[src/rtl/snake_body.sv]
// snake_body: snake head/length/direction-history state with a continuous head-to-tail segment stream and collision detection.
module snake_body #(
  parameter int GAME_WIDTH  = 18,
  parameter int GAME_HEIGHT = 13,
  parameter int MAX_LEN     = 32,
  parameter int INIT_X      = 4,
  parameter int INIT_Y      = 7,
  parameter int INIT_LEN    = 3
) (
  input  logic       clk,
  input  logic       rst,
  input  logic       restart,
  input  logic       step,
  input  logic [1:0] move_dir,
  input  logic       grow,
  output logic [4:0] snake_head_x,
  output logic [3:0] snake_head_y,
  output logic [4:0] snake_x,
  output logic [3:0] snake_y,
  output logic [1:0] snake_dir,
  output logic       snake_first,
  output logic       snake_last,
  output logic       snake_valid,
  output logic [5:0] length,
  output logic       collision
);
  localparam int KW = $clog2(MAX_LEN);
  typedef struct packed {
    logic [4:0]               hx;
    logic [3:0]               hy;
    logic [5:0]               len;
    logic [1:0]               heading;
    logic [MAX_LEN-1:0][1:0]  dirs;
    logic                     coll;
    logic                     pend;
    logic                     pgrow;
    logic [1:0]               pdir;
    logic [KW-1:0]            k;
    logic [4:0]               px;
    logic [3:0]               py;
    logic                     chk;
    logic                     hit;
    logic [4:0]               ox;
    logic [3:0]               oy;
    logic [1:0]               odir;
    logic                     ofirst;
    logic                     olast;
    logic                     ovalid;
  } st_t;
  localparam st_t S_INIT = '{hx: 5'(INIT_X), hy: 4'(INIT_Y), len: 6'(INIT_LEN), heading: 2'd3,
                            dirs: {MAX_LEN{2'd2}}, px: 5'(INIT_X), py: 4'(INIT_Y), default: '0};
  function automatic logic [1:0] opp(input logic [1:0] d);
    return {d[1], ~d[0]};
  endfunction
  function automatic logic [8:0] adv(input logic [4:0] x, input logic [3:0] y, input logic [1:0] d);
    return d == 2'd0 ? {x, y - 4'd1} : d == 2'd1 ? {x, y + 4'd1} : d == 2'd2 ? {x - 5'd1, y} : {x + 5'd1, y};
  endfunction
  st_t s_q, s_d;
  logic tail, pend, grw, oob, hit_now, self_c, wall, do_move;
  logic [1:0] req, mv_d;
  logic [4:0] nx;
  logic [3:0] ny;
  assign tail    = 6'(s_q.k) == s_q.len - 6'd1;
  assign pend    = s_q.pend | step;
  assign req     = step ? move_dir : s_q.pdir;
  assign grw     = step ? grow : s_q.pgrow;
  assign mv_d    = req == opp(s_q.heading) ? s_q.heading : req;
  assign {nx, ny} = adv(s_q.hx, s_q.hy, mv_d);
  assign oob     = nx == '0 || nx > 5'(GAME_WIDTH) || ny == '0 || ny > 4'(GAME_HEIGHT);
  assign hit_now = s_q.k != '0 && s_q.px == s_q.hx && s_q.py == s_q.hy;
  // a self hit found in this walk outranks any move waiting at the same tail
  assign self_c  = tail && s_q.chk && (s_q.hit || hit_now);
  assign wall    = tail && pend && !s_q.coll && !self_c && oob;
  assign do_move = tail && pend && !s_q.coll && !self_c && !oob;
  always_comb begin
    s_d = s_q;
    s_d.ox = s_q.px;
    s_d.oy = s_q.py;
    s_d.odir = s_q.dirs[s_q.k];
    s_d.ofirst = s_q.k == '0;
    s_d.olast = tail;
    s_d.ovalid = 1'b1;
    s_d.hit = s_q.hit | hit_now;
    if (step) begin
      s_d.pend = 1'b1;
      s_d.pdir = move_dir;
      s_d.pgrow = grow;
    end
    if (tail) begin
      s_d.k = '0;
      s_d.px = s_q.hx;
      s_d.py = s_q.hy;
      s_d.hit = 1'b0;
      s_d.pend = 1'b0;
      s_d.chk = do_move;
      s_d.coll = s_q.coll | self_c | wall;
      if (do_move) begin
        s_d.hx = nx;
        s_d.hy = ny;
        s_d.px = nx;
        s_d.py = ny;
        s_d.heading = mv_d;
        s_d.dirs = {s_q.dirs[MAX_LEN-2:0], opp(mv_d)};
        s_d.len = s_q.len + 6'(grw && s_q.len < 6'(MAX_LEN));
      end
    end else begin
      s_d.k = s_q.k + 1'b1;
      {s_d.px, s_d.py} = adv(s_q.px, s_q.py, s_q.dirs[s_q.k]);
    end
    if (restart) s_d = S_INIT;
  end
  always_ff @(posedge clk or posedge rst)
    if (rst) s_q <= S_INIT;
    else s_q <= s_d;
  assign snake_head_x = s_q.hx;
  assign snake_head_y = s_q.hy;
  assign snake_x      = s_q.ox;
  assign snake_y      = s_q.oy;
  assign snake_dir    = s_q.odir;
  assign snake_first  = s_q.ofirst;
  assign snake_last   = s_q.olast;
  assign snake_valid  = s_q.ovalid;
  assign length       = s_q.len;
  assign collision    = s_q.coll;
endmodule

[config.mk]
export PLATFORM = asap7
export DESIGN_NAME = snake_body
export DESIGN_NICKNAME = d
export VERILOG_FILES = /design/src/rtl/snake_body.sv
export SDC_FILE = /design/constraint.sdc
export NUM_CORES = 1
export LEC_CHECK = 0
export BUFFER_PORTS_ARGS = -buffer_cell BUFx2_ASAP7_75t_R
export CORE_MARGIN = 1
export CORE_UTILIZATION = 56
export CORNER = WC
export DETAILED_ROUTE_END_ITERATION = 6
export GPL_TIMING_DRIVEN = 0
export PLACE_DENSITY = 0.81
export SLEW_MARGIN = 0
export SYNTH_ARGS = -nofsm -noshare
export SYNTH_HDL_FRONTEND = slang
export SYNTH_SLANG_ARGS = --single-unit
[constraint.sdc]
# times in ps, capacitances in fF
create_clock -name clk -period 890 [get_ports clk]
set_input_delay 44.5 -clock clk [delete_from_list [all_inputs] [get_ports clk]]
set_output_delay 44.5 -clock clk [all_outputs]
set_load 10 [all_outputs]
[asap7_excerpts/config.mk]
# Excerpt of asap7/config.mk
# The design's config.mk overrides what is set with ?=.
export DONT_USE_CELLS          = *x1p*_ASAP7* *xp*_ASAP7*
export DONT_USE_CELLS          += SDF* ICG*
export PLACE_DENSITY ?= 0.60
export MIN_ROUTING_LAYER       ?= M2
export MIN_CLK_ROUTING_LAYER   ?= M4
export MAX_ROUTING_LAYER       ?= M7
[asap7_excerpts/tech.lef]
# Excerpt of asap7/lef/asap7_tech_1x_201209.lef
LAYER M2
  TYPE ROUTING ;
  DIRECTION HORIZONTAL ;
  WIDTH 0.018 ;
  PITCH 0.045 0.036 ;
END M2
LAYER M3
  TYPE ROUTING ;
  DIRECTION VERTICAL ;
  PITCH 0.036 ;
  WIDTH 0.018 ;
END M3
LAYER M4
  TYPE ROUTING ;
  DIRECTION HORIZONTAL ;
  PITCH 0.048 ;
  WIDTH 0.024 ;
END M4
LAYER M5
  TYPE ROUTING ;
  DIRECTION VERTICAL ;
  PITCH 0.048 ;
  WIDTH 0.024 ;
END M5
LAYER M6
  TYPE ROUTING ;
  DIRECTION HORIZONTAL ;
  PITCH 0.064 ;
  WIDTH 0.032 ;
END M6
LAYER M7
  TYPE ROUTING ;
  DIRECTION VERTICAL ;
  PITCH 0.064 ;
  WIDTH 0.032 ;
  TYPE ROUTING ;
  DIRECTION VERTICAL ;
END M7
# Excerpt of asap7/lef/asap7sc7p5t_28_R_1x_220121a.lef
SITE asap7sc7p5t
  CLASS CORE ;
  SIZE 0.054 BY 0.270 ;
END asap7sc7p5t
[asap7_excerpts/setRC.tcl]
# Excerpt of asap7/setRC.tcl
# kohm/um and fF/um, for estimates until the routed wires are extracted.
set_layer_rc -layer M2 -resistance 4.62311E-02 -capacitance 1.84542E-01
set_layer_rc -layer M3 -resistance 3.63251E-02 -capacitance 1.53955E-01
set_layer_rc -layer M4 -resistance 2.03083E-02 -capacitance 1.89434E-01
set_layer_rc -layer M5 -resistance 1.93005E-02 -capacitance 1.71593E-01
set_layer_rc -layer M6 -resistance 1.18619E-02 -capacitance 1.76146E-01
set_layer_rc -layer M7 -resistance 1.25311E-02 -capacitance 1.47030E-01
set_wire_rc -signal -resistance 3.23151E-02 -capacitance 1.73323E-01
set_wire_rc -clock -resistance 5.13971E-02 -capacitance 1.44549E-01
[asap7_excerpts/cells.lib]
/* An excerpt, not the whole library; the values are those that the flow read. It holds, for a
   selection of cell families, the type with the most total area after synthesis (run 1). It also
   covers part of the worst setup path after layout (run 1). Delay tables are given for some arcs of
   that path, cut to the rows and columns near its slews and loads. Where several tables fit an
   arc's edges, the slowest sets its delay; tables that set no delay on this path are left out. The
   other tables are samples, cut to their first index points. Units and nominal conditions, the same
   in each file, are given once. Other cells, attributes and tables are omitted. */
/* asap7/lib/NLDM/asap7sc7p5t_AO_RVT_SS_nldm_211120.lib.gz */
library (asap7sc7p5t_AO_RVT_SS_nldm_211120) {
  delay_model : table_lookup;
  capacitive_load_unit (1,ff);
  leakage_power_unit : "1pW";
  time_unit : "1ps";
  voltage_unit : "1V";
  input_threshold_pct_fall : 50;
  input_threshold_pct_rise : 50;
  nom_temperature : 100;
  nom_voltage : 0.63;
  output_threshold_pct_fall : 50;
  output_threshold_pct_rise : 50;
  slew_lower_threshold_pct_fall : 10;
  slew_lower_threshold_pct_rise : 10;
  slew_upper_threshold_pct_fall : 90;
  slew_upper_threshold_pct_rise : 90;
  operating_conditions (PVT_0P63V_100C) {
    process : 1;
    temperature : 100;
    voltage : 0.63;
  }
  lu_table_template (delay_template_7x7_x1) {
    variable_1 : input_net_transition;
    variable_2 : total_output_net_capacitance;
  }
  cell (AO221x1_ASAP7_75t_R) {
    area : 0.1458;
    pin (Y) {
      direction : output;
      function : "(A1 * A2) + (B1 * B2) + (C)";
      timing () {
        related_pin : "C";
        timing_sense : positive_unate;
        timing_type : combinational;
        when : "(A1 * !A2 * B1 * !B2)";
        cell_fall (delay_template_7x7_x1) {
          index_1 ("20, 40, 80, 160");
          index_2 ("1.44, 2.88");
          values ( \
            "53.4969, 62.5718", \
            "57.9364, 67.005", \
            "66.1051, 75.2431", \
            "77.32, 86.9095" \
          );
        }
      }
    }
    pin (A1) {
      direction : input;
      capacitance : 0.437155;
    }
    pin (A2) {
      direction : input;
      capacitance : 0.404668;
    }
    pin (B1) {
      direction : input;
      capacitance : 0.483656;
    }
    pin (B2) {
      direction : input;
      capacitance : 0.451061;
    }
    pin (C) {
      direction : input;
      capacitance : 0.447895;
    }
  }
  cell (AOI21x1_ASAP7_75t_R) {
    area : 0.11664;
    leakage_power () {
      value : 1808.77;
    }
    pin (Y) {
      direction : output;
      function : "(!A1 * !B) + (!A2 * !B)";
    }
    pin (A1) {
      direction : input;
      capacitance : 1.02945;
    }
    pin (A2) {
      direction : input;
      capacitance : 0.885352;
    }
    pin (B) {
      direction : input;
      capacitance : 1.06635;
    }
  }
}
/* asap7/lib/NLDM/asap7sc7p5t_INVBUF_RVT_SS_nldm_220122.lib.gz */
library (asap7sc7p5t_INVBUF_RVT_SS_nldm_211120) {
  lu_table_template (delay_template_7x7_x1) {
    variable_1 : input_net_transition;
    variable_2 : total_output_net_capacitance;
  }
  cell (BUFx2_ASAP7_75t_R) {
    area : 0.0729;
    leakage_power () {
      value : 1885.9;
    }
    pin (Y) {
      direction : output;
      function : "A";
    }
    pin (A) {
      direction : input;
      capacitance : 0.5065;
    }
  }
  cell (BUFx4f_ASAP7_75t_R) {
    area : 0.11664;
    pin (Y) {
      direction : output;
      function : "A";
      timing () {
        related_pin : "A";
        timing_sense : positive_unate;
        timing_type : combinational;
        cell_fall (delay_template_7x7_x1) {
          index_1 ("10, 20, 40");
          index_2 ("5.76, 11.52");
          values ( \
            "32.3854, 40.1994", \
            "36.0107, 43.8242", \
            "42.9951, 50.8029" \
          );
        }
      }
    }
    pin (A) {
      direction : input;
      capacitance : 0.948612;
    }
  }
  cell (INVx1_ASAP7_75t_R) {
    area : 0.04374;
    pin (Y) {
      direction : output;
      function : "!A";
      timing () {
        related_pin : "A";
        timing_sense : negative_unate;
        timing_type : combinational;
        cell_rise (delay_template_7x7_x1) {
          index_1 ("5, 10, 20, 40, 80");
          index_2 ("1.44, 2.88, 5.76");
          values ( \
            "14.6233, 23.8787, 42.3144", \
            "16.4251, 25.6911, 44.1006", \
            "20.0288, 29.3156, 47.7034", \
            "26.8262, 36.9058, 55.3468", \
            "36.0015, 49.924, 70.5385" \
          );
        }
      }
    }
    pin (A) {
      direction : input;
      capacitance : 0.578766;
    }
  }
}
/* asap7/lib/NLDM/asap7sc7p5t_OA_RVT_SS_nldm_211120.lib.gz */
library (asap7sc7p5t_OA_RVT_SS_nldm_211120) {
  lu_table_template (delay_template_7x7_x1) {
    variable_1 : input_net_transition;
    variable_2 : total_output_net_capacitance;
  }
  power_lut_template (power_template_7x7_x1) {
    variable_1 : input_transition_time;
    variable_2 : total_output_net_capacitance;
  }
  cell (OA21x2_ASAP7_75t_R) {
    area : 0.10206;
    leakage_power () {
      value : 2495.68;
    }
    pin (Y) {
      direction : output;
      function : "(A1 * B) + (A2 * B)";
      internal_power () {
        related_pin : "B";
        when : "(!A1 * A2)";
        rise_power (power_template_7x7_x1) {
          index_1 ("5, 10");
          index_2 ("1.44, 2.88, 5.76");
          values ( \
            "0.137654, 0.143701, 0.149335", \
            "0.135728, 0.141562, 0.147293" \
          );
        }
      }
    }
    pin (A1) {
      direction : input;
      capacitance : 0.513005;
    }
    pin (A2) {
      direction : input;
      capacitance : 0.542924;
    }
    pin (B) {
      direction : input;
      capacitance : 0.531608;
    }
  }
  cell (OA221x2_ASAP7_75t_R) {
    area : 0.23328;
    pin (Y) {
      direction : output;
      function : "(A1 * B1 * C) + (A1 * B2 * C) + (A2 * B1 * C) + (A2 * B2 * C)";
      timing () {
        related_pin : "B1";
        timing_sense : positive_unate;
        timing_type : combinational;
        when : "(A1 * !A2 * !B2 * C)";
        cell_fall (delay_template_7x7_x1) {
          index_1 ("20, 40");
          index_2 ("1.44, 2.88, 5.76");
          values ( \
            "51.4102, 57.4821, 67.0927", \
            "56.0674, 62.1242, 71.7285" \
          );
        }
      }
    }
    pin (A1) {
      direction : input;
      capacitance : 0.803396;
    }
    pin (A2) {
      direction : input;
      capacitance : 0.862698;
    }
    pin (B1) {
      direction : input;
      capacitance : 0.78509;
    }
    pin (B2) {
      direction : input;
      capacitance : 0.84716;
    }
    pin (C) {
      direction : input;
      capacitance : 0.839372;
    }
  }
}
/* asap7/lib/NLDM/asap7sc7p5t_SEQ_RVT_SS_nldm_220123.lib */
library (asap7sc7p5t_SEQ_RVT_SS_nldm_220123) {
  power_lut_template (passive_power_template_7x1) {
    variable_1 : input_transition_time;
  }
  cell (DFFASRHQNx1_ASAP7_75t_R) {
    area : 0.37908;
    leakage_power () {
      value : 4004.39;
    }
    pin (QN) {
      direction : output;
      function : "IQN";
    }
    pin (CLK) {
      direction : input;
      capacitance : 0.433982;
      internal_power () {
        when : "(!D * !RESETN * !SETN * !QN)";
        rise_power (passive_power_template_7x1) {
          index_1 ("5, 10, 20");
          values ( \
            "0.212268, 0.210696, 0.208206" \
          );
        }
      }
    }
    pin (D) {
      direction : input;
      capacitance : 0.527811;
    }
    pin (RESETN) {
      direction : input;
      capacitance : 0.704025;
    }
    pin (SETN) {
      direction : input;
      capacitance : 1.02641;
    }
    ff (IQN,IQNN) {
      clear : "!SETN";
      clocked_on : "CLK";
      next_state : "!D";
      preset : "!RESETN";
    }
  }
}
/* asap7/lib/NLDM/asap7sc7p5t_SIMPLE_RVT_SS_nldm_211120.lib.gz */
library (asap7sc7p5t_SIMPLE_RVT_SS_nldm_211120) {
  lu_table_template (delay_template_7x7_x1) {
    variable_1 : input_net_transition;
    variable_2 : total_output_net_capacitance;
  }
  cell (AND2x2_ASAP7_75t_R) {
    area : 0.08748;
    pin (Y) {
      direction : output;
      function : "(A * B)";
      timing () {
        related_pin : "B";
        timing_sense : positive_unate;
        timing_type : combinational;
        cell_fall (delay_template_7x7_x1) {
          index_1 ("20, 40, 80");
          index_2 ("1.44, 2.88");
          values ( \
            "33.7086, 38.4094", \
            "40.9098, 45.5245", \
            "52.0512, 57.0897" \
          );
        }
      }
    }
    pin (A) {
      direction : input;
      capacitance : 0.447496;
    }
    pin (B) {
      direction : input;
      capacitance : 0.490388;
    }
  }
}
Cells and area after synthesis (run 1), for the excerpt's cell types --
Instances and area:
- DFFASRHQNx1 | count 115, area of all instances 43.594 um^2
- OA21x2 | count 52, area of all instances 5.307 um^2
- BUFx2 | count 62, area of all instances 4.520 um^2
- AOI21x1 | count 37, area of all instances 4.316 um^2
- AND2x2 | count 31, area of all instances 2.712 um^2
- INVx1 | count 57, area of all instances 2.493 um^2
- AO221x1 | count 13, area of all instances 1.895 um^2
- OA221x2 | count 2, area of all instances 0.467 um^2
- other types (43) | count 329, area of all instances 39.249 um^2
- all cells | count 698, area of all instances 104.553 um^2

Slew, load and delay along the final worst setup path (run 1) --
Loads are pin plus wire capacitance. Wire resistance can move a delay away from a plain table lookup.
Start of the path: path kind register to register, launch clock arrival 122.1 ps
Arcs:
- DFFASRHQNx1 | timing arc CLK -> QN, transitions rise -> fall, wire delay to the input 0.0 ps, input slew 20.6 ps, load 2.12 fF, arc delay 102.1 ps
- BUFx6f | timing arc A -> Y, transitions fall -> fall, wire delay to the input 0.2 ps, input slew 52.9 ps, load 7.84 fF, arc delay 44.0 ps
- NOR2x1 | timing arc A -> Y, transitions fall -> rise, wire delay to the input 1.4 ps, input slew 23.0 ps, load 2.21 fF, arc delay 28.7 ps
- BUFx6f | timing arc A -> Y, transitions rise -> rise, wire delay to the input 0.3 ps, input slew 40.1 ps, load 7.05 fF, arc delay 37.6 ps
- AO221x1 | timing arc B1 -> Y, transitions rise -> rise, wire delay to the input 0.2 ps, input slew 24.1 ps, load 1.12 fF, arc delay 42.6 ps
- OA31x2 | timing arc A3 -> Y, transitions rise -> rise, wire delay to the input 0.1 ps, input slew 27.1 ps, load 0.84 fF, arc delay 40.5 ps
- AOI221x1 | timing arc A2 -> Y, transitions rise -> fall, wire delay to the input 0.1 ps, input slew 17.8 ps, load 2.14 fF, arc delay 37.6 ps
- AO221x1 | timing arc C -> Y, transitions fall -> fall, wire delay to the input 0.4 ps, input slew 58.8 ps, load 2.40 fF, arc delay 67.7 ps
- BUFx4f | timing arc A -> Y, transitions fall -> fall, wire delay to the input 0.4 ps, input slew 37.1 ps, load 8.30 fF, arc delay 44.9 ps
- AND3x1 | timing arc A -> Y, transitions fall -> fall, wire delay to the input 1.1 ps, input slew 29.7 ps, load 0.68 fF, arc delay 28.2 ps
- INVx1 | timing arc A -> Y, transitions fall -> rise, wire delay to the input 0.0 ps, input slew 12.9 ps, load 3.48 fF, arc delay 30.4 ps
- FAx1 | timing arc CI -> CON, transitions rise -> fall, wire delay to the input 0.3 ps, input slew 55.1 ps, load 0.65 fF, arc delay 34.8 ps
- INVx1 | timing arc A -> Y, transitions fall -> rise, wire delay to the input 0.0 ps, input slew 49.4 ps, load 1.51 fF, arc delay 29.5 ps
- FAx1 | timing arc CI -> CON, transitions rise -> fall, wire delay to the input 0.1 ps, input slew 34.8 ps, load 1.56 fF, arc delay 37.5 ps
- AND2x2 | timing arc B -> Y, transitions fall -> fall, wire delay to the input 0.0 ps, input slew 59.2 ps, load 1.83 fF, arc delay 47.5 ps
- OA31x2 | timing arc B1 -> Y, transitions fall -> fall, wire delay to the input 0.2 ps, input slew 18.6 ps, load 1.92 fF, arc delay 47.2 ps
- OA211x2 | timing arc A2 -> Y, transitions fall -> fall, wire delay to the input 0.1 ps, input slew 23.1 ps, load 1.06 fF, arc delay 51.7 ps
- OA221x2 | timing arc B1 -> Y, transitions fall -> fall, wire delay to the input 0.1 ps, input slew 22.1 ps, load 0.94 fF, arc delay 49.8 ps
- AOI221x1 | timing arc C -> Y, transitions fall -> rise, wire delay to the input 0.1 ps, input slew 18.5 ps, load 0.74 fF, arc delay 22.4 ps
End of the path: arrival 952.0 ps, data required time 974.9 ps, path slack 22.9 ps

==> results of run 1 <==
metal layers:
metal	up-vias	routed length (um)	track usage
M5	2	61	0.0296
M3	526	1130	0.226
M2	4140	721	0.241
M7	-	0	0
M1	2680	-	-
M4	69	232	0.0277
M6	0	0	0
logic make-up (layout without fill, tap and decap cells):
logic type	count (synthesis)	in the layout	share of synthesized area
other	1	115	0.000418
buffers and inverters	140	220	0.0943
AOI/OAI and AO/OA	233	233	0.279
and+or+nand+nor	178	178	0.161
adders and majority gates	3	3	0.00586
xor gates and xnor gates	28	28	0.0431
DFF	115	115	0.417
cells in the mapped netlist (6+ instances only):
cell type	count	area share
OR2x2	13	0.011
OA21x2	52	0.051
NOR2x1	25	0.021
XNOR2x2	16	0.025
AND2x2	31	0.026
DFFASRHQNx1	115	0.42
OA211x2	12	0.013
INVx1	57	0.024
AOI21x1	37	0.041
BUFx3	8	0.0067
BUFx6f	6	0.0084
XOR2x2	11	0.017
AO22x1	7	0.0088
OR4x1	8	0.0078
BUFx2	62	0.043
NAND2x1	22	0.018
AO21x1	33	0.028
AND3x1	28	0.023
OA31x2	6	0.013
OAI22x1	36	0.050
OAI21x1	7	0.0078
OR3x1	24	0.020
AO221x1	13	0.018
cell type report:
type | instances | area [sq um]
multi-input combinational | 442 | 51.2
inverter | 59 | 2.67
tie | 115 | 5.03
sequential | 115 | 43.6
timing repair buffer | 48 | 4.26
buffer | 81 | 7.48
fill | 972 | 61.4
tap | 100 | 2.92
clock inverter | 6 | 0.496
clock buffer | 26 | 4.69
final timing paths:
kind	slack [ps]	end	depth (start not counted)	startpoint
max reg2reg	23	s_q[24]	18	s_q[25]
min reg2reg	85	s_q[98]	1	s_q[98]
min in group clk	8	s_q[30]	3	restart
max	23	s_q[24]	18	s_q[25]
min	7	s_q[18]	5	rst
max in group asynchronous	673	s_q[86]	8	rst
registers in the layout (all words and copies together) (netlist names), 2 cells and up:
signal	count
s_q	85
length	6
snake_head_x	5
snake_x	5
snake_head_y	4
snake_y	4
snake_dir	2
worst reg2reg max path: cells and delay by family, from the launching register on:
family | cells | stage delay [ps]
AOI/OAI and AO/OA | 8 | 361
buffers and inverters | 5 | 187
and+or+nand+nor | 3 | 107
DFF | 1 | 102
adders and majority gates | 2 | 73
power by group through the flow:
stage               logic, mW  registers (mW)  clock network [mW]
finish                  0.346           0.164               0.136
global route            0.359           0.166               0.141
CTS                     0.341           0.164               0.137
detailed placement      0.337           0.166                   0
global placement        0.333           0.166                   0
floorplan               0.295           0.162                   0
what timing repair did:
item / in CTS / in global routing
gates resized for setup: 3 / 10
setup buffers: 2 / 0
hold buffers: 8 / 0
endpoints found under the hold margin: 27 / 0
setup endpoints to repair: 2 / 2
through the flow:
stage                     hold slack, ps  power, mW  utilization  cell area (sq um)
after global placement              81.3      0.500        0.626                115
after global routing               0.375      0.666        0.666                122
after CTS                           3.51      0.642        0.664                122
final                               6.58      0.647        0.666                122
after floorplan                     78.9      0.457            -                110
after detailed placement            75.6      0.503        0.632                116
==> flow_metrics.py, run 1 <==
metrics = {
    "drt": {
        "avgViaCountPerCell": 7.48,
        "drtIter0Drc": 161,
        "drt-pass1-iter-count": 4,
        "wirelength_um": 2150,
        "wire_per_inst_um": 2.16,
        "num_vias": 7417,
        "drc": 0,
        "antenna_left": 0,
    },
    "clock_tree": {
        "cts_tree": "built",
        "root_buffer": "BUFx4",
        "cts_max_level": 4,
        "numCtsBuffers": 17,
        "cts_num_sinks": 115,
        "clk_pin_slew_ps": 22,
        "clock_latency_ps": 124,
        "cts_buffer_depth": 2,
    },
    "flow_run": {
        "maxCapViolations": 0,
    },
    "power": {
        "p_int_mw": 0.382,
        "power_leakage_nw": 1380,
        "p_comb_frac": 0.536,
        "sw_frac_of_total": 0.407,
        "p_clk_frac": 0.211,
        "ir_worst_vdd_uv": 1780,
        "switching_power_mw": 0.263,
        "p_seq_frac": 0.254,
        "powerDensity_mw_per_mm2": 5290,
    },
    "global_route": {
        "overflow": 0,
        "grt_max_degree": 36,
        "grt_pass1_wl_um": 3360,
        "grt_usage": 0.108,
        "grt_pass1_vias": 6595,
    },
    "outcome": {
        "run_status": "completed",
    },
    "finish": {
        "final_cell_mix": "DFFASRHQNx1 (115), TIEHIx1 (115), BUFx2 (103)",
        "n_antenna_cell": 0,
        "fin_cells": 992,
        "area_growth_pct": 17.0,
        "nNetsFinal": 889,
        "drive_above_1_share": 0.371,
    },
    "synthesis": {
        "syn_avg_cell_area_sq_um": 0.150,
        "yosysSeqAreaShare": 0.417,
        "yosysWarnings": 1,
        "yosys_register_bits": 115,
        "ys_types": 51,
        "synth_area_sq_um": 105,
        "synth_flop_cell": "DFFASRHQNx1",
        "synthCells": 698,
        "async_flop_share": 1.00,
    },
    "die": {
        "coreArea_sq_um": 184,
        "dieWidth_um": 15.7,
        "start_util": 0.569,
        "die_area_sq_um": 245,
        "boundaryPins": 37,
        "die_h_um": 15.7,
        "rows": 50,
    },
    "critical_path": {
        "max_stage_delay_ps": 102,
        "slowest_stage": "DFFASRHQNx1",
        "worstPathCellList": "BUFx6f -> NOR2x1 -> BUFx6f -> AO221x1 -> OA31x2 -> AOI221x1 -> AO221x1 -> BUFx4f -> AND3x1 -> INVx1 -> FAx1 -> INVx1 -> FAx1 -> AND2x2 -> OA31x2 -> OA211x2 -> OA221x2 -> AOI221x1",
        "cp-end-kind": "flop",
        "critPathRequiredTime_ps": 975,
        "start_kind": "flop",
        "crit_type": "reg2reg",
        "worst-path-buf-inv": 5,
        "critPathTopFamily": "compound AO/OA/AOI/OAI gates",
        "crit_arrival_ps": 952,
        "cp_max_fo": 10,
    },
    "hold_path": {
        "hp-class": "in2async",
    },
    "placement": {
        "portBuffers": 35,
        "dp.cells": 950,
        "place_ws_ps": -44.8,
        "dp_hpwl_um": 1550,
        "routabilityCongestion": 0.617,
    },
    "sta": {
        "setup_viol": 0,
        "fin_ws_ps": 22.9,
        "hold_viol": 0,
        "final_max_slew_viol_count": 0,
        "period_minus_slack_ps": 867,
        "finalSetupTns_ps": 0,
        "slew_headroom": 0.439,
        "skew_ps": 7.65,
        "fin_crit_sh": 0.974,
        "tightest_slew_ps": 180,
        "max_freq_mhz": 1150,
    },
}
Note: power is estimated with default switching activity, not from simulation.
==> inputs of run 2 (changes only) <==
Settings changed: CORE_UTILIZATION 56 to 60, PLACE_DENSITY 0.81 to 0.82.
Clock period 890 ps to 880 ps, I/O delays scaled along.
==> run 2 against run 1 <==
  * Wire length up 3.0%
  * Design area up 0.14%
  * Power up 1.9%
  * Setup slack worse by 6.5 ps
  * Final cell count down 0.20%
  * Global-route usage up 1.2 points
  * Critical path type unchanged
==> flow_metrics.py, run 2 (synthesis gave the netlist of run 1 again) <==
metrics = {
    "outcome": {
        "run_status": "completed",
    },
    "drt": {
        "drtIter0Drc": 121,
        "num_vias": 7577,
        "antenna_left": 0,
        "drt-pass1-iter-count": 4,
        "wirelength_um": 2210,
        "drc": 0,
        "wire_per_inst_um": 2.23,
        "avgViaCountPerCell": 7.65,
    },
    "global_route": {
        "grt_usage": 0.119,
        "grt_max_degree": 39,
        "overflow": 0,
        "grt_pass1_vias": 6930,
        "grt_pass1_wl_um": 3510,
    },
    "die": {
        "die_area_sq_um": 231,
        "rows": 48,
        "die_h_um": 15.2,
        "boundaryPins": 37,
        "coreArea_sq_um": 170,
        "dieWidth_um": 15.2,
        "start_util": 0.615,
    },
    "finish": {
        "drive_above_1_share": 0.374,
        "largest_reg_flops": 85,
        "n_antenna_cell": 0,
        "top_register": "s_q",
        "stdcell_area_sq_um": 122,
        "area_growth_pct": 17.2,
        "nNetsFinal": 891,
        "final_cell_mix": "DFFASRHQNx1 (115), TIEHIx1 (115), BUFx2 (104)",
        "fill_cells": 854,
    },
    "clock_tree": {
        "cts_max_level": 4,
        "numCtsBuffers": 17,
        "cts_tree": "built",
        "root_buffer": "BUFx4",
        "clock_latency_ps": 124,
        "cts_num_sinks": 115,
        "clk_pin_slew_ps": 21,
        "cts_buffer_depth": 2,
    },
    "critical_path": {
        "cp-end-kind": "flop",
        "critPathRequiredTime_ps": 965,
        "worstReg2RegStart": "s_q[27]",
        "cp_max_fo": 10,
        "crit_arrival_ps": 949,
        "start_kind": "flop",
        "crit_type": "reg2reg",
        "startpoint": "s_q[27]",
        "ff2ff_path_depth": 16,
    },
    "sta": {
        "fin_crit_sh": 0.981,
        "finalSetupTns_ps": 0,
        "skew_ps": 8.13,
        "slew_headroom": 0.427,
        "max_freq_mhz": 1160,
        "final_max_slew_viol_count": 0,
        "tightest_slew_ps": 183,
        "hold_ws_ps": 7.53,
        "fin_ws_ps": 16.4,
        "hold_viol": 0,
        "rsz0062_at_grt": "false",
        "period_minus_slack_ps": 864,
        "setup_viol": 0,
    },
    "hold_path": {
        "min-delay-start": "move_dir[0]",
        "hp-class": "in2reg",
        "min_path_cells": 5,
    },
    "power": {
        "power_leakage_nw": 1390,
        "ir_worst_vdd_uv": 2270,
        "powerDensity_mw_per_mm2": 5380,
    },
    "placement": {
        "place_ws_ps": -61.0,
        "dpl-instance-area_sq_um": 116,
        "portBuffers": 35,
        "routabilityCongestion": 0.618,
        "dp_hpwl_um": 1590,
    },
    "flow_run": {
        "maxCapViolations": 0,
    },
}
==> run 2: cell types whose count changed in the layout (fill, tap and decap cells not counted), sizes merged <==
cell  delta
BUF      +2
==> run 2: per-stage QoR <==
stage	cells	power, mW	utilization
finish	990	0.659	0.720
detailed placement	946	0.509	0.681
global route	990	0.678	0.720
CTS	988	0.654	0.719
floorplan	812	0.463	-
global placement	943	0.503	0.676
==> run 2: area by class of cell <==
type                       count  area [sq um]  area share
multi-input combinational    442          51.2       0.418
clock buffer                  26          4.83      0.0394
timing repair buffer          50          4.40      0.0359
inverter                      59          2.68      0.0219
buffer                        81          7.51      0.0613
tie                          115          5.03      0.0411
sequential                   115          43.6       0.356
tap                           96          2.80      0.0229
clock inverter                 6         0.467     0.00381
==> run 2: metal layers <==
| layer | GRT usage | share of wire | vias up | routed length [um] |
|---|---|---|---|---|
| M1 | - | - | 2686 | - |
| M6 | 0 | 0 | 0 | 0 |
| M3 | 0.263 | 0.54 | 563 | 1200 |
| M2 | 0.261 | 0.32 | 4277 | 711 |
| M4 | 0.0261 | 0.11 | 51 | 246 |
| M5 | 0.0290 | 0.024 | 0 | 52 |
| M7 | 0 | 0 | - | 0 |
==> run 2: what timing repair did <==
| action | 4_1_cts | 5_1_grt |
|---|---|---|
| endpoints found under the setup margin | 2 | 2 |
| setup buffers | 2 | 2 |
| gates resized for setup | 8 | 5 |
| hold endpoints to repair | 23 | 0 |
| pin swaps | 2 | 5 |
| hold buffers | 8 | 0 |
==> run 2: power by group <==
group	internal, mW	switching (mW)	total [mW]
Combinational	0.161	0.191	0.353
Clock	0.0896	0.0505	0.140
Sequential	0.140	0.0257	0.166
==> run 2: path summary, 6_finish.rpt <==
kind / endpoint / slack (ps)
worst min-delay path: s_q[30] / 8
max in group asynchronous: s_q[66] / 696
worst max-delay path: s_q[24] / 16
worst min register to register: s_q[98] / 84
worst max register to register: s_q[24] / 16
min in group asynchronous: s_q[22] / 15
==> run 2: critical path, stage by stage (launching register included) <==
cell and delay (ps):
DFFASRHQNx1 120, INVx1 79, AO221x1 61, OA31x2 43
AOI221x1 38, AO221x1 66, BUFx6f 39, AND3x1 29
INVx2 21, FAx1 29, INVx1 31, FAx1 43
AND2x2 51, OA31x2 47, OA211x2 51, OA221x2 50
AOI221x1 23
==> inputs of run 3 (changes only) <==
Settings changed: CORE_UTILIZATION 60 to 45, HOLD_SLACK_MARGIN set to 8.0, PLACE_DENSITY 0.82 to 0.66.
Clock period 880 ps to 909 ps, I/O delays scaled along.
==> run 3 against run 2 <==
  * Global-route usage down 2.6 points
  * Sequential cell count unchanged
  * Setup slack improved by 14 ps
  * Count of clock-buffer cells in the layout is 4 lower
  * Fmax down 1.7%
  * Via count down 3.0%
  * Sequential share of layout area is 0.093 points lower
  * Design area rose by 0.26%
  * Largest power group unchanged
==> flow_metrics.py, run 3 (synthesis gave the netlist of run 1 again) <==
metrics = {
    "critical_path": {
        "critPathRequiredTime_ps": 998,
        "crit_arrival_ps": 968,
        "slowest_stage": "DFFASRHQNx1",
        "cp_max_fo": 10,
        "path_common_cell": "AO221x1",
        "start_kind": "flop",
        "worstPathCellList": "BUFx2 -> AND2x2 -> AO221x1 -> AO221x1 -> AOI221x1 -> AO221x1 -> BUFx3 -> AND3x1 -> INVx1 -> FAx1 -> INVx1 -> FAx1 -> NOR2x1 -> AND4x1 -> OA211x2 -> OA221x2 -> AOI221x1",
        "max_stage_delay_ps": 96,
        "crit_type": "reg2reg",
        "cp-end-kind": "flop",
    },
    "drt": {
        "wirelength_um": 2230,
        "avgViaCountPerCell": 7.29,
        "num_vias": 7349,
        "drt-pass1-iter-count": 4,
        "antenna_left": 0,
        "wire_per_inst_um": 2.21,
        "drtIter0Drc": 198,
        "drc": 0,
    },
    "clock_tree": {
        "cts_tree": "built",
        "clk_pin_slew_ps": 22,
        "cts_max_level": 4,
        "numCtsBuffers": 17,
        "cts_buffer_depth": 2,
        "clock_latency_ps": 127,
        "cts_num_sinks": 115,
        "root_buffer": "BUFx4",
    },
    "die": {
        "die_area_sq_um": 297,
        "start_util": 0.456,
        "die_h_um": 17.2,
        "dieWidth_um": 17.2,
        "boundaryPins": 37,
        "coreArea_sq_um": 229,
        "rows": 56,
    },
    "sta": {
        "max_freq_mhz": 1140,
        "final_max_slew_viol_count": 0,
        "rsz0062_at_grt": "false",
        "period_minus_slack_ps": 879,
        "slew_headroom": 0.406,
        "fin_crit_sh": 0.967,
        "tightest_slew_ps": 190,
        "hold_ws_ps": 19.4,
        "hold_viol": 0,
        "setup_viol": 0,
        "skew_ps": 11.2,
    },
    "finish": {
        "n_antenna_cell": 0,
        "area_growth_pct": 17.5,
        "top_register": "s_q",
        "drive_above_1_share": 0.373,
        "stdcell_area_sq_um": 123,
        "nNetsFinal": 893,
        "final_cell_mix": "DFFASRHQNx1 (115), TIEHIx1 (115), BUFx2 (108)",
        "largest_reg_flops": 85,
    },
    "placement": {
        "routabilityCongestion": 0.605,
        "dp_hpwl_um": 1620,
        "portBuffers": 35,
        "dpl-instance-area_sq_um": 117,
    },
    "global_route": {
        "grt_max_degree": 33,
        "grt_usage": 0.0929,
        "grt_pass1_wl_um": 3540,
        "overflow": 0,
        "grt_pass1_vias": 6690,
    },
    "power": {
        "powerDensity_mw_per_mm2": 5120,
        "power_leakage_nw": 1380,
        "ir_worst_vdd_uv": 1690,
    },
    "outcome": {
        "run_status": "completed",
    },
    "flow_run": {
        "maxCapViolations": 0,
    },
    "hold_path": {
        "hp-class": "in2reg",
    },
}
run 3: cell type report:
| class | count | area (sq um) |
|---|---|---|
| buffer | 81 | 7.29 |
| clock buffer | 22 | 4.20 |
| clock inverter | 10 | 0.875 |
| fill | 1221 | 107 |
| inverter | 59 | 2.65 |
| multi-input combinational | 442 | 51.1 |
| sequential | 115 | 43.6 |
| tap | 112 | 3.27 |
| tie | 115 | 5.03 |
| timing repair buffer | 52 | 4.78 |
run 3: what timing repair did:
item / in CTS / in global routing
setup endpoints to repair: 2 / 1
gates resized for setup: 1 / 3
setup buffers: 1 / 1
hold buffers: 10 / 1
hold endpoints to repair: 42 / 1
run 3: final timing paths:
check,slack (ps),cells after the start,start,to
setup reg to reg,30,17,s_q[26],s_q[24]
setup / recovery,30,17,s_q[26],s_q[24]
hold reg to reg,85,1,s_q[97],s_q[97]
hold / removal,19,4,step,s_q[32]
min in group asynchronous,29,6,rst,s_q[17]
max in group asynchronous,719,8,rst,length[0]
run 3: power breakdown:
| group | switching, mW | total (mW) | leakage, nW | internal [mW] |
|---|---|---|---|---|
| clock network | 0.0523 | 0.131 | 99.7 | 0.0788 |
| logic | 0.183 | 0.337 | 1010 | 0.153 |
| registers | 0.0247 | 0.160 | 268 | 0.135 |
| total | 0.260 | 0.628 | 1380 | 0.367 |
run 3: layer usage:
metal,GRT usage,part of all wire,wire [um],vias up
M6,0,0,0,0
M1,-,-,-,2688
M7,0,0,0,-
M5,0.0212,0.020,45,0
M4,0.0186,0.067,149,56
M2,0.216,0.38,852,4243
M3,0.196,0.53,1180,362
run 3: critical path: cells and delay by family, from the launching register on:
family,cells,cell delay (ps)
AOI/OAI and AO/OA,7,318
adders and majority gates,2,84
buffers and inverters,4,161
DFF,1,96
and+or+nand+nor,4,180
run 3: metrics by stage:
step                      TNS (ps)   util  power (mW)  instances  worst slack (ps)
after global routing             0  0.535       0.651       1008              4.94
after detailed placement     -22.4  0.509       0.495        963             -22.4
after floorplan                  0      -       0.448        812              47.5
after CTS                        0  0.534       0.628       1006              11.6
final                            0  0.535       0.628       1008              30.4
after global placement       -8399  0.503       0.493        959              -201
